## config.mk

```make
export PLATFORM = asap7
export DESIGN_NAME = neuron_step_scheduler
export DESIGN_NICKNAME = d
export VERILOG_FILES = /design/src/rtl/snn_pkg.sv /design/src/rtl/lif_update_unit.sv /design/src/rtl/neuron_step_scheduler.sv
export SDC_FILE = /design/constraint.sdc
export NUM_CORES = 1
export LEC_CHECK = 0
export BUFFER_PORTS_ARGS = -buffer_cell BUFx2_ASAP7_75t_R
export CAP_MARGIN = 20
export CORE_ASPECT_RATIO = 0.7
export CORE_MARGIN = 2
export CORE_UTILIZATION = 40
export CORNER = TC
export DETAILED_ROUTE_END_ITERATION = 8
export GPL_ROUTABILITY_DRIVEN = 0
export SYNTH_ARGS = -nofsm -noshare
export SYNTH_HDL_FRONTEND = slang
export SYNTH_SLANG_ARGS = --single-unit
```

## constraint.sdc

```tcl
# times in ps, capacitances in fF
create_clock -name clk -period 510 [get_ports clk]
set_clock_uncertainty 10 [all_clocks]
set_input_delay 102 -clock clk [delete_from_list [all_inputs] [get_ports clk]]
set_output_delay 102 -clock clk [all_outputs]
set_load 1 [all_outputs]
```

## src/rtl/snn_pkg.sv

```systemverilog
// Shared definitions for the spiking-neuron blocks: scheduler FSM states,
// default neuron parameters and the saturating adder used by every datapath.
package snn_pkg;

  typedef enum logic [1:0] {
    StIdle,
    StUpdate,
    StDone
  } sched_state_e;

  localparam int unsigned DefWidth     = 8;
  localparam int unsigned DefThreshold = 32;

  // min(a + b, 2^width - 1); operands must already fit in width bits (width <= 31)
  function automatic logic [31:0] sat_add(input logic [31:0] a, input logic [31:0] b,
                                          input int unsigned width);
    logic [32:0] sum;
    logic [32:0] max_val;
    sum     = {1'b0, a} + {1'b0, b};
    max_val = (33'd1 << width) - 33'd1;
    return (sum > max_val) ? max_val[31:0] : sum[31:0];
  endfunction

endpackage

```

## src/rtl/lif_update_unit.sv

```systemverilog
// Combinational leaky integrate-and-fire update for one neuron, shared by
// all virtual neurons of the scheduler.
module lif_update_unit
  import snn_pkg::*;
#(
  parameter int unsigned WIDTH     = DefWidth,
  parameter int unsigned THRESHOLD = DefThreshold
) (
  input  logic [WIDTH-1:0] acc_i,
  input  logic [WIDTH-1:0] state_i,
  input  logic             spike_prev_i,
  output logic [WIDTH-1:0] state_next_o,
  output logic             spike_new_o
);

  localparam logic [WIDTH-1:0] Thresh = WIDTH'(THRESHOLD);

  logic [WIDTH-1:0] leak;

  // A neuron that fired last timestep restarts from its accumulated input only
  assign leak         = spike_prev_i ? '0 : (state_i >> 2);
  assign state_next_o = WIDTH'(sat_add(32'(acc_i), 32'(leak), WIDTH));
  assign spike_new_o  = (state_i >= Thresh);

endmodule

```

## src/rtl/neuron_step_scheduler.sv

```systemverilog
// Time-multiplexes one LIF update datapath over N_NEURONS virtual neurons:
// accumulate weighted events while idle, sweep all neurons on step, publish spikes.
module neuron_step_scheduler
  import snn_pkg::*;
#(
  parameter int unsigned N_NEURONS = 8,
  parameter int unsigned WIDTH     = DefWidth,
  parameter int unsigned THRESHOLD = DefThreshold,
  localparam int unsigned IDX_W    = $clog2(N_NEURONS)
) (
  input  logic                 clk,
  input  logic                 reset,
  input  logic                 in_valid,
  output logic                 in_ready,
  input  logic [IDX_W-1:0]     in_idx,
  input  logic [WIDTH-1:0]     in_weight,
  input  logic                 step,
  output logic                 busy,
  output logic                 done,
  output logic [N_NEURONS-1:0] spike_vec
);

  sched_state_e fsm_q, fsm_d;
  logic [IDX_W-1:0] idx_q, idx_d;

  logic [WIDTH-1:0]     acc_q  [N_NEURONS];
  logic [WIDTH-1:0]     acc_d  [N_NEURONS];
  logic [WIDTH-1:0]     vmem_q [N_NEURONS];
  logic [WIDTH-1:0]     vmem_d [N_NEURONS];
  logic [N_NEURONS-1:0] spike_prev_q, spike_prev_d;
  logic [N_NEURONS-1:0] shadow_q, shadow_d;
  logic [N_NEURONS-1:0] spike_vec_q, spike_vec_d;

  logic             in_idx_ok;
  logic [WIDTH-1:0] acc_sum;
  logic [WIDTH-1:0] state_next;
  logic             spike_new;

  lif_update_unit #(
    .WIDTH    (WIDTH),
    .THRESHOLD(THRESHOLD)
  ) u_lif (
    .acc_i       (acc_q[idx_q]),
    .state_i     (vmem_q[idx_q]),
    .spike_prev_i(spike_prev_q[idx_q]),
    .state_next_o(state_next),
    .spike_new_o (spike_new)
  );

  assign in_idx_ok = (32'(in_idx) < N_NEURONS);
  assign acc_sum   = WIDTH'(sat_add(32'(acc_q[in_idx]), 32'(in_weight), WIDTH));

  assign in_ready  = (fsm_q == StIdle);
  assign busy      = (fsm_q == StUpdate);
  assign done      = (fsm_q == StDone);
  assign spike_vec = spike_vec_q;

  always_comb begin
    fsm_d        = fsm_q;
    idx_d        = idx_q;
    acc_d        = acc_q;
    vmem_d       = vmem_q;
    spike_prev_d = spike_prev_q;
    shadow_d     = shadow_q;
    spike_vec_d  = spike_vec_q;

    unique case (fsm_q)
      StIdle: begin
        if (in_valid && in_idx_ok) begin
          acc_d[in_idx] = acc_sum;
        end
        if (step) begin
          fsm_d = StUpdate;
          idx_d = '0;
        end
      end
      StUpdate: begin
        vmem_d[idx_q]       = state_next;
        spike_prev_d[idx_q] = spike_new;
        acc_d[idx_q]        = '0;
        shadow_d[idx_q]     = spike_new;
        if (idx_q == IDX_W'(N_NEURONS - 1)) begin
          fsm_d       = StDone;
          // Load the output with the last spike folded in so it is valid alongside done
          spike_vec_d = shadow_d;
        end else begin
          idx_d = idx_q + IDX_W'(1);
        end
      end
      StDone: begin
        fsm_d = StIdle;
      end
      default: begin
        fsm_d = StIdle;
      end
    endcase
  end

  always_ff @(posedge clk) begin
    if (reset) begin
      fsm_q        <= StIdle;
      idx_q        <= '0;
      for (int i = 0; i < int'(N_NEURONS); i++) begin
        acc_q[i]  <= '0;
        vmem_q[i] <= '0;
      end
      spike_prev_q <= '0;
      shadow_q     <= '0;
      spike_vec_q  <= '0;
    end else begin
      fsm_q        <= fsm_d;
      idx_q        <= idx_d;
      acc_q        <= acc_d;
      vmem_q       <= vmem_d;
      spike_prev_q <= spike_prev_d;
      shadow_q     <= shadow_d;
      spike_vec_q  <= spike_vec_d;
    end
  end

endmodule

```

==> results of run 1 <==
==> cells in the mapped netlist, drive strengths merged, types with 3 or more instances <==
cell / count / area (um^2)
AND2: 29 / 2.60
AND3: 17 / 1.50
AND4: 3 / 0.306
AO21: 69 / 6.04
AO221: 3 / 0.437
AO32: 6 / 0.700
AOI21: 39 / 4.55
BUF: 78 / 6.14
DFFHQN: 140 / 40.8
INV: 87 / 3.86
MAJ: 8 / 1.05
NAND2: 98 / 8.63
NOR2: 31 / 2.71
OA21: 71 / 7.25
OA211: 98 / 11.4
OA22: 4 / 0.583
OAI21: 11 / 1.28
OAI22: 43 / 6.27
OR2: 45 / 3.94
OR3: 44 / 3.85
OR4: 10 / 1.04
OR5: 6 / 0.700
XNOR2: 11 / 1.76
XOR2: 6 / 0.962
==> kinds of logic after synthesis <==
kind of cell	synth area share, %
compound gates	33.2
xor+xnor	2.26
fa+ha+maj	1.21
buf+inv	8.30
flops	33.9
simple gates	21.2
==> layer usage <==
metal	vias to the layer above	global-route usage (%)	wire, um
M5	0	1.12	36
M4	31	2.63	357
M2	5115	22.3	1420
M6	0	0	0
M7	-	0	0
M3	621	12.7	1240
M1	3464	-	-
==> through the flow <==
stage	total power [W]	hold WS, ps	util [%]	setup slack (ps)	cells
after detailed placement	0.000513	42.6	42.5	-26.6	1088
after CTS	0.000862	42.4	44.8	2.83	1121
final	0.000862	41.8	44.9	4.14	1122
after global placement	0.000514	41.8	42.5	-24.1	1088
after global routing	0.000880	43.0	44.9	-6.53	1122
after floorplan	0.000484	40.3	-	16.3	969
==> worst max path at each step <==
stage	endpoint	slack [ps]
floorplan	acc_q[0]$_SDFFE_PP0P_	16
finish	vmem_q[55]$_SDFFE_PP0P_	4
detailed placement	acc_q[15]$_SDFFE_PP0P_	-27
global route	vmem_q[55]$_SDFFE_PP0P_	-7
global placement	acc_q[15]$_SDFFE_PP0P_	-24
CTS	vmem_q[46]$_SDFFE_PP0P_	3
==> worst reg2reg max path, stage delays in order (launching register included) <==
cell and delay, ps:
DFFHQNx2 69, BUFx6f 28, OR3x1 31, OA211x2 35
AO21x1 24, MAJx2 30, OAI22x1 19, INVx2 14
FAx1 35, BUFx3 29, OA21x2 21, OA21x2 23
NOR2x2 13, MAJx2 33, OAI21x1 36, OA211x2 41
==> repair_timing <==
item                       4_1_cts  5_1_grt
setup buffers                    1        1
gates resized for setup          1        8
setup endpoints to repair       15       38
pin swaps                        0        6
==> state kept, by name, indices dropped and copies added (netlist names) <==
register	count
spike_prev_q	8
fsm_q	2
idx_q	3
spike_vec	8
acc_q	64
shadow_q	7
vmem_q	48
==> final cells by class <==
type,instances,area (um^2),share of cell area (%)
Clock buffer,20,4.36,3.28
Clock inverter,12,2.22,1.67
Inverter,87,3.89,2.93
Multi-Input combinational cell,664,69.8,52.6
Sequential cell,140,40.9,30.7
Tap cell,106,3.09,2.33
Timing Repair Buffer,93,8.62,6.49
==> power breakdown <==
group	switching, W	total [W]	internal (W)
registers	0.00000773	0.000345	0.000338
logic	0.0000921	0.000160	0.0000675
clock network	0.000161	0.000357	0.000196
==> reports/results.ini, run 1 <==
[final_layout]
nFillCells = 1518
area_growth_pct = 10.3
design_area_um2 = 133
drive_gt1_share_pct = 40.6
nets = 1020
layout_common_cells = DFFHQNx1 (138), OA211x2 (98), NAND2x1 (97)
antenna_cells = 0
final_common_cell = DFFHQNx1

[sta]
layout_min_cycle_time_ps = 506
slew_headroom_pct = 36.9
hold_viol_final = 0
fin_tns_setup_ps = 0
slew_violations = 0
finalCritPeriodShare_pct = 99.2
setup_viol = 0
rsz0062_at_grt = true
tightestPinTransition_ps = 202
fmax_mhz = 1980

[critical_path]
worst-path-buf-inv = 3
path_delay_family = compound AO/OA/AOI/OAI gates
rrSetupSlack_ps = 4
critPathMaxFanout = 8
cp_num_cells = 15
worstReg2RegEnd = vmem_q[55]$_SDFFE_PP0P_
cp-end-kind = flip-flop
worst_path_largest_cell_delay_ps = 69
crit_start = idx_q[1]$_SDFFE_PP0P_
worstRegToRegCells = 15
crit_chain = BUFx6f > OR3x1 > OA211x2 > AO21x1 > MAJx2 > OAI22x1 > INVx2 > FAx1 > BUFx3 > OA21x2 > OA21x2 > NOR2x2 > MAJx2 > OAI21x1 > OA211x2
startpoint_type = flip-flop
critPathSlowestCell = DFFHQNx2
required_ps = 573
r2r_start = idx_q[1]$_SDFFE_PP0P_
arrival_ps = 569
path_class = reg -> reg

[clock_network]
cts.sink_count = 140
cts_buffers = 17
clock_latency_ps = 90
clock_path_buffers = 2
cts_max_level = 4
root_buffer = BUFx4
clk_pin_slew_ps = 17
cts_tree = built
ctsHoldBuffers = 0

[logic_synthesis]
synthArstFlopShare_pct = 0
synth.net_count = 986
synth_ff_type = DFFHQNx1
ys_types = 42
synth.ff_latch_count = 140
syn_area_um2 = 120
ys_seq_area_share_pct = 33.9
synth.avg_cell_area_um2 = 0.124
syn_inst = 969
yosys_warnings = 1

[global_routing]
first_global_vias = 7805
grt_max_degree = 50
grt_usage_pct = 7.90
grt_pass1_wl_um = 4570
overflow = 0

[routing]
wirelength_um = 3050
vias = 9231
initialDrtViolationCount = 278
drt.antenna.violating_nets = 0
route.detailed.drc = 0
firstDrtPassIters = 4
viasPerCell = 8.23
wl_per_cell_um = 2.72

[worst_hold_path]
holdCritStartpoint = shadow_q[4]$_SDFFE_PP0P_
hold_end = shadow_q[4]$_SDFFE_PP0P_
hp-class = reg -> reg
hold_path_depth = 1

[floorplan]
die_area_um2 = 458
die_y_um = 18.5
die_w_um = 24.7
core_um2 = 296
io-pin-count = 26
row_count = 53
start_util_pct = 40.7

[power_and_ir_drop]
leakage_nw = 132
vdd.ir_drop.worst_uv = 2810
powerDensity_nw_per_um2 = 6490

[placed_design]
port_buffers = 25
place_area_um2 = 126
place_hpwl_um = 2200

[run_status]
status = completed

[flow_run]
cap_violations = 0

(Power assumes the default switching activity.)
==> run 2, diff against run 1 <==
--- a/config.mk
+++ b/config.mk
@@ -13,6 +13,7 @@
 export CORNER = TC
 export DETAILED_ROUTE_END_ITERATION = 8
 export GPL_ROUTABILITY_DRIVEN = 0
+export PLACE_DENSITY_LB_ADDON = 0.12
 export SYNTH_ARGS = -nofsm -noshare
 export SYNTH_HDL_FRONTEND = slang
 export SYNTH_SLANG_ARGS = --single-unit
==> reports/results.ini, run 2 (synthesized netlist as in run 1, its figures left out) <==
[clock_network]
clk_pin_slew_ps = 16  ; about the same
cts_tree = built
cts_max_level = 4  ; unchanged
clock_latency_ps = 88  ; -3 ps
cts.sink_count = 140  ; unchanged
root_buffer = BUFx4
cts_buffers = 17  ; unchanged
clock_path_buffers = 2  ; unchanged

[routing]
wl_m3_um = 1340  ; +8.2%
viasPerCell = 8.18  ; -0.63%
initialDrtViolationCount = 221  ; -21%
drt.antenna.violating_nets = 0  ; unchanged
dr_wl_m4_um = 322  ; -9.8%
wirelength_m2_um = 1590  ; +12%
route.detailed.drc = 0  ; unchanged
wirelength_um = 3290  ; +7.8%
firstDrtPassIters = 4  ; unchanged
wl_per_cell_um = 2.87  ; +5.4%
vias = 9385  ; +1.7%

[flow_run]
cap_violations = 0  ; unchanged

[worst_hold_path]
hp-class = reg -> reg

[final_layout]
antenna_cells = 0  ; unchanged
post-route-util_pct = 45.7  ; +0.77 points
drive_gt1_share_pct = 42.0  ; +1.4 points
design_area_um2 = 135  ; +1.7%
final_common_cell = DFFHQNx1
area_growth_pct = 12.2
largest_register_ff_count = 64  ; unchanged
nets = 1047  ; +2.6%
regMostFlops = acc_q
reg_top3 = acc_q: 64 flops, vmem_q: 48 flops
layout_common_cells = DFFHQNx1 (138), OA211x2 (98), NAND2x1 (96)

[critical_path]
critPathSlowestCell = DFFHQNx2
path_delay_family = compound AO/OA/AOI/OAI gates
arrival_ps = 577  ; +8 ps
endpoint = vmem_q[13]$_SDFFE_PP0P_
worst-path-buf-inv = 3  ; unchanged
worstRegToRegCells = 15  ; unchanged
crit_chain = BUFx6f > BUFx6f > NAND2x1 > OA211x2 > OR3x1 > AND2x2 > NAND2x2 > FAx1 > OA211x2 > AO32x1 > NOR2x1 > XNOR2x2 > AO21x1 > BUFx6f > OA211x2
crit_start = idx_q[0]$_SDFFE_PP0P_
cp-end-kind = flip-flop
path_class = reg -> reg
r2r_start = idx_q[0]$_SDFFE_PP0P_
startpoint_type = flip-flop
required_ps = 579  ; +6 ps
worst_path_largest_cell_delay_ps = 66  ; -3 ps
critPathMaxFanout = 8  ; unchanged
rrSetupSlack_ps = 2  ; -2 ps
worstReg2RegEnd = vmem_q[13]$_SDFFE_PP0P_
cp_num_cells = 15  ; unchanged

[global_routing]
overflow = 0  ; unchanged
first_global_vias = 7891  ; +1.1%
grt_pass1_wl_um = 4720  ; +3.5%
grt_max_degree = 50  ; unchanged
grt_usage_pct = 8.37  ; +0.46 points

[floorplan]
die_w_um = 24.7  ; unchanged
row_count = 53  ; unchanged
die_area_um2 = 458  ; unchanged
die_y_um = 18.5  ; unchanged
core_um2 = 296  ; unchanged
start_util_pct = 40.7  ; unchanged
io-pin-count = 26  ; unchanged

[sta]
tightestPinTransition_ps = 181  ; -21.1 ps
hold_viol_final = 0  ; unchanged
finalCritPeriodShare_pct = 99.5  ; +0.34 points
slew_violations = 0  ; unchanged
slew_headroom_pct = 43.5  ; +6.6 points
rsz0062_at_grt = true
setup_viol = 0  ; unchanged
finalWorstSetupSlack_ps = 2.40  ; -1.73 ps
fmax_mhz = 1970  ; -0.34%
layout_min_cycle_time_ps = 508  ; +1.73 ps

[placed_design]
port_buffers = 25  ; unchanged
place_hpwl_um = 2360  ; +7.0%
dpl_worst_slack_ps = -27.4  ; -0.789 ps
place_area_um2 = 128  ; +1.5%

[power_and_ir_drop]
vdd.ir_drop.worst_uv = 3990  ; +42%
leakage_nw = 138  ; +4.3%
powerDensity_nw_per_um2 = 6550  ; +1.0%

[run_status]
status = completed

==> run 2: cell types whose count changed in the layout (fill, tap and decap cells not counted), sizes merged <==
cell and delta:
INV -2, BUF +31, CKINVDC -3
==> run 2: routing by layer <==
| metal | share of wire [%] | vias to the layer above | global-route usage, % |
|---|---|---|---|
| M3 | 41 | 524 | 13.6 |
| M1 | - | 3517 | - |
| M4 | 9.8 | 34 | 2.74 |
| M2 | 48 | 5310 | 23.7 |
| M6 | 0 | 0 | 0 |
| M5 | 1.1 | 0 | 1.07 |
| M7 | 0 | - | 0 |
==> run 2: worst register-to-register path, stage by stage (launching register included) <==
cell,delay (ps)
DFFHQNx2,66
BUFx6f,27
BUFx6f,24
NAND2x1,7
OA211x2,36
OR3x1,39
AND2x2,32
NAND2x2,14
FAx1,31
OA211x2,42
AO32x1,32
NOR2x1,20
XNOR2x2,38
AO21x1,24
BUFx6f,22
OA211x2,35
==> run 2: worst min path at each step <==
stage / cells after the start / to / start / slack [ps]
detailed placement: 1 / shadow_q[6]$_SDFFE_PP0P_ / shadow_q[6]$_SDFFE_PP0P_ / 43
global placement: 1 / shadow_q[4]$_SDFFE_PP0P_ / shadow_q[4]$_SDFFE_PP0P_ / 42
finish: 1 / shadow_q[6]$_SDFFE_PP0P_ / shadow_q[6]$_SDFFE_PP0P_ / 42
global route: 1 / acc_q[20]$_SDFFE_PP0P_ / acc_q[20]$_SDFFE_PP0P_ / 44
CTS: 1 / shadow_q[6]$_SDFFE_PP0P_ / shadow_q[6]$_SDFFE_PP0P_ / 42
floorplan: 1 / shadow_q[6]$_SDFFE_PP0P_ / shadow_q[6]$_SDFFE_PP0P_ / 40
==> run 2: where the power goes <==
| part | switching [W] | leakage, nW | internal [W] |
|---|---|---|---|
| logic | 0.0000955 | 98.3 | 0.0000737 |
| registers | 0.00000776 | 30.9 | 0.000338 |
| clock network | 0.000146 | 8.87 | 0.000225 |
==> run 2: cell type report <==
| cell class | instances | area [um^2] |
|---|---|---|
| fillers | 1545 | 161 |
| well taps | 106 | 3.09 |
| clock inverters | 7 | 0.962 |
| flip-flops and latches | 140 | 40.9 |
| clock buffers | 24 | 5.23 |
| repair buffers | 120 | 11.4 |
| multi-input cells | 664 | 69.7 |
| inverters | 87 | 3.92 |
==> run 2: repair_timing <==
| action | in CTS | in global routing |
|---|---|---|
| endpoints found under the setup margin | 12 | 16 |
| hold buffers | 0 | 0 |
| gates cloned | 0 | 3 |
| gates resized for setup | 0 | 21 |
| setup buffers | 2 | 2 |
| endpoints found under the hold margin | 0 | 0 |
| pin swaps | 0 | 8 |
==> run 2: stage by stage <==
step                      hold WS (ps)  cells  setup TNS, ps  power (W)
after global routing              44.0   1148           -166   0.000905
after CTS                         42.5   1143              0   0.000884
after detailed placement          42.5   1110           -476   0.000521
after floorplan                   40.3    969              0   0.000484
after global placement            41.8   1110           -319   0.000522
final                             42.0   1148              0   0.000886
==> run 3, diff against run 2 <==
--- a/config.mk
+++ b/config.mk
@@ -5,7 +5,7 @@
 export SDC_FILE = /design/constraint.sdc
 export NUM_CORES = 1
 export LEC_CHECK = 0
-export BUFFER_PORTS_ARGS = -buffer_cell BUFx2_ASAP7_75t_R
+export BUFFER_PORTS_ARGS = -buffer_cell BUFx4_ASAP7_75t_R
 export CAP_MARGIN = 20
 export CORE_ASPECT_RATIO = 0.7
 export CORE_MARGIN = 2
==> reports/results.ini, run 3 (synthesized netlist as in run 1, its figures left out) <==
[power_and_ir_drop]
p_total_w = 0.000922  ; +4.1%
powerDensity_nw_per_um2 = 6790  ; +3.7%
vdd.ir_drop.worst_uv = 3610  ; -9.4%
leakage_nw = 139  ; +0.71%

[clock_network]
clock_path_buffers = 2  ; unchanged
clk_pin_slew_ps = 18  ; about the same
cts.sink_count = 140  ; unchanged
root_buffer = BUFx4
ctsHoldBuffers = 0  ; unchanged
cts_buffers = 17  ; unchanged
cts_tree = built
clock_latency_ps = 89  ; about the same
cts_max_level = 4  ; unchanged

[sta]
rsz0062_at_grt = true
fin_tns_setup_ps = -54.4  ; -54.4 ps
finalCritPeriodShare_pct = 101  ; +1.8 points
slew_violations = 0  ; unchanged
fmax_mhz = 1940  ; -1.7%
layout_min_cycle_time_ps = 517  ; +8.99 ps
finalWorstSetupSlack_ps = -6.59  ; -8.99 ps
slew_headroom_pct = 46.1  ; +2.5 points
setup_viol = 12  ; +12
tightestPinTransition_ps = 173  ; -8.15 ps
hold_viol_final = 0  ; unchanged

[global_routing]
grt_max_degree = 51  ; +2.0%
first_global_vias = 7929  ; +0.48%
grt_pass1_wl_um = 4700  ; -0.42%
grt_usage_pct = 8.31  ; -0.063 points
overflow = 0  ; unchanged

[flow_run]
cap_violations = 0  ; unchanged

[critical_path]
worst-path-buf-inv = 3  ; unchanged
worst_path_largest_cell_delay_ps = 70  ; +4 ps
worstReg2RegEnd = vmem_q[61]$_SDFFE_PP0P_
cp-end-kind = flip-flop
worstRegToRegCells = 14  ; -1
startpoint_type = flip-flop
arrival_ps = 586  ; +9 ps
cpMostUsedCell = OA211x2
required_ps = 579  ; about the same
critPathMaxFanout = 38  ; +30
crit_chain = BUFx16f > BUFx4f > OA211x2 > NOR2x1 > MAJx2 > OAI22x1 > INVx1 > FAx1 > OA211x2 > AO32x1 > NOR2x1 > XNOR2x2 > AO21x2 > OA211x2
critPathSlowestCell = DFFHQNx2
path_delay_family = compound AO/OA/AOI/OAI gates
r2r_start = idx_q[0]$_SDFFE_PP0P_
path_class = reg -> reg
rrSetupSlack_ps = -7  ; -9 ps
crit_start = idx_q[0]$_SDFFE_PP0P_

[final_layout]
nFillCells = 1526  ; -1.2%
layout_common_cells = DFFHQNx1 (138), OA211x2 (98), NAND2x1 (97)
area_growth_pct = 12.6
largest_register_ff_count = 64  ; unchanged
antenna_cells = 0  ; unchanged
design_area_um2 = 136  ; +0.41%
drive_gt1_share_pct = 41.1  ; -0.94 points
nets = 1031  ; -1.5%
final_common_cell = DFFHQNx1
regMostFlops = acc_q
reg_top3 = acc_q: 64 flops, vmem_q: 48 flops
post-route-util_pct = 45.9  ; +0.19 points

[routing]
vias = 9406  ; +0.22%
wirelength_um = 3210  ; -2.5%
wl_per_cell_um = 2.83  ; -1.2%
route.detailed.drc = 0  ; unchanged
initialDrtViolationCount = 224  ; +1.4%
firstDrtPassIters = 5  ; +1
viasPerCell = 8.30  ; +1.6%
drt.antenna.violating_nets = 0  ; unchanged

[placed_design]
dpl_worst_slack_ps = -20.3  ; +7.10 ps
place_area_um2 = 128  ; about the same
port_buffers = 25  ; unchanged
place_hpwl_um = 2310  ; -1.7%

[floorplan]
die_w_um = 24.7  ; unchanged
die_area_um2 = 458  ; unchanged
core_um2 = 296  ; unchanged
row_count = 53  ; unchanged
die_y_um = 18.5  ; unchanged
io-pin-count = 26  ; unchanged
start_util_pct = 40.7  ; unchanged

[worst_hold_path]
hold_path_depth = 1  ; unchanged
hold_end = shadow_q[4]$_SDFFE_PP0P_
holdCritStartpoint = shadow_q[4]$_SDFFE_PP0P_
hp-class = reg -> reg

[run_status]
violations = negative setup slack
status = finished with violations

run 3: power breakdown:
| part | switching (W) | leakage [nW] | internal (W) |
|---|---|---|---|
| logic | 0.0000937 | 98.0 | 0.0000725 |
| clock network | 0.000152 | 10.2 | 0.000258 |
| registers | 0.00000763 | 30.9 | 0.000338 |
| total | 0.000253 | 139 | 0.000668 |
run 3: worst register-to-register path, stage by stage, from the launching register on:
cell and delay [ps]:
DFFHQNx2 70, BUFx16f 34, BUFx4f 42, OA211x2 39, NOR2x1 11, MAJx2 24, OAI22x1 16, INVx1 18
FAx1 33, OA211x2 44, AO32x1 32, NOR2x1 19, XNOR2x2 39, AO21x2 37, OA211x2 40
run 3: worst max path at each step:
stage                                    endpoint  slack, ps  cells after the start
after floorplan             acc_q[0]$_SDFFE_PP0P_         16                     14
after global placement     acc_q[15]$_SDFFE_PP0P_        -18                     12
after detailed placement   acc_q[15]$_SDFFE_PP0P_        -20                     12
after CTS                 vmem_q[61]$_SDFFE_PP0P_        0.2                     15
after global routing      vmem_q[61]$_SDFFE_PP0P_        -18                     14
final                     vmem_q[61]$_SDFFE_PP0P_         -7                     14
run 3: repair_timing:
item / 4_1_cts / 5_1_grt
pin swaps: 1 / 7
gates resized for setup: 1 / 11
endpoints found under the setup margin: 8 / 34
gates cloned: 0 / 0
setup buffers: 1 / 2
run 3: layer usage:
layer / GRT usage (%) / routed length [um]
M2: 23.3 / 1520
M3: 13.7 / 1310
M4: 2.46 / 336
M5: 1.27 / 39
M6: 0 / 0
M7: 0 / 0
run 3: cell type report:
| class | instances | area [um^2] | share of cell area [%] |
|---|---|---|---|
| clock inverter | 7 | 1.24 | 0.913 |
| timing repair buffer | 104 | 10.9 | 8.05 |
| sequential | 140 | 40.9 | 30.1 |
| inverter | 87 | 3.88 | 2.86 |
| multi-input combinational | 664 | 69.8 | 51.4 |
| tap | 106 | 3.09 | 2.28 |
| clock buffer | 25 | 5.95 | 4.38 |
run 3: stage by stage:
| step | hold WS [ps] | std cells |
|---|---|---|
| after floorplan | 40.3 | 969 |
| after global placement | 42.0 | 1098 |
| after detailed placement | 42.7 | 1098 |
| after CTS | 42.5 | 1131 |
| after global routing | 44.2 | 1133 |
| final | 41.9 | 1133 |
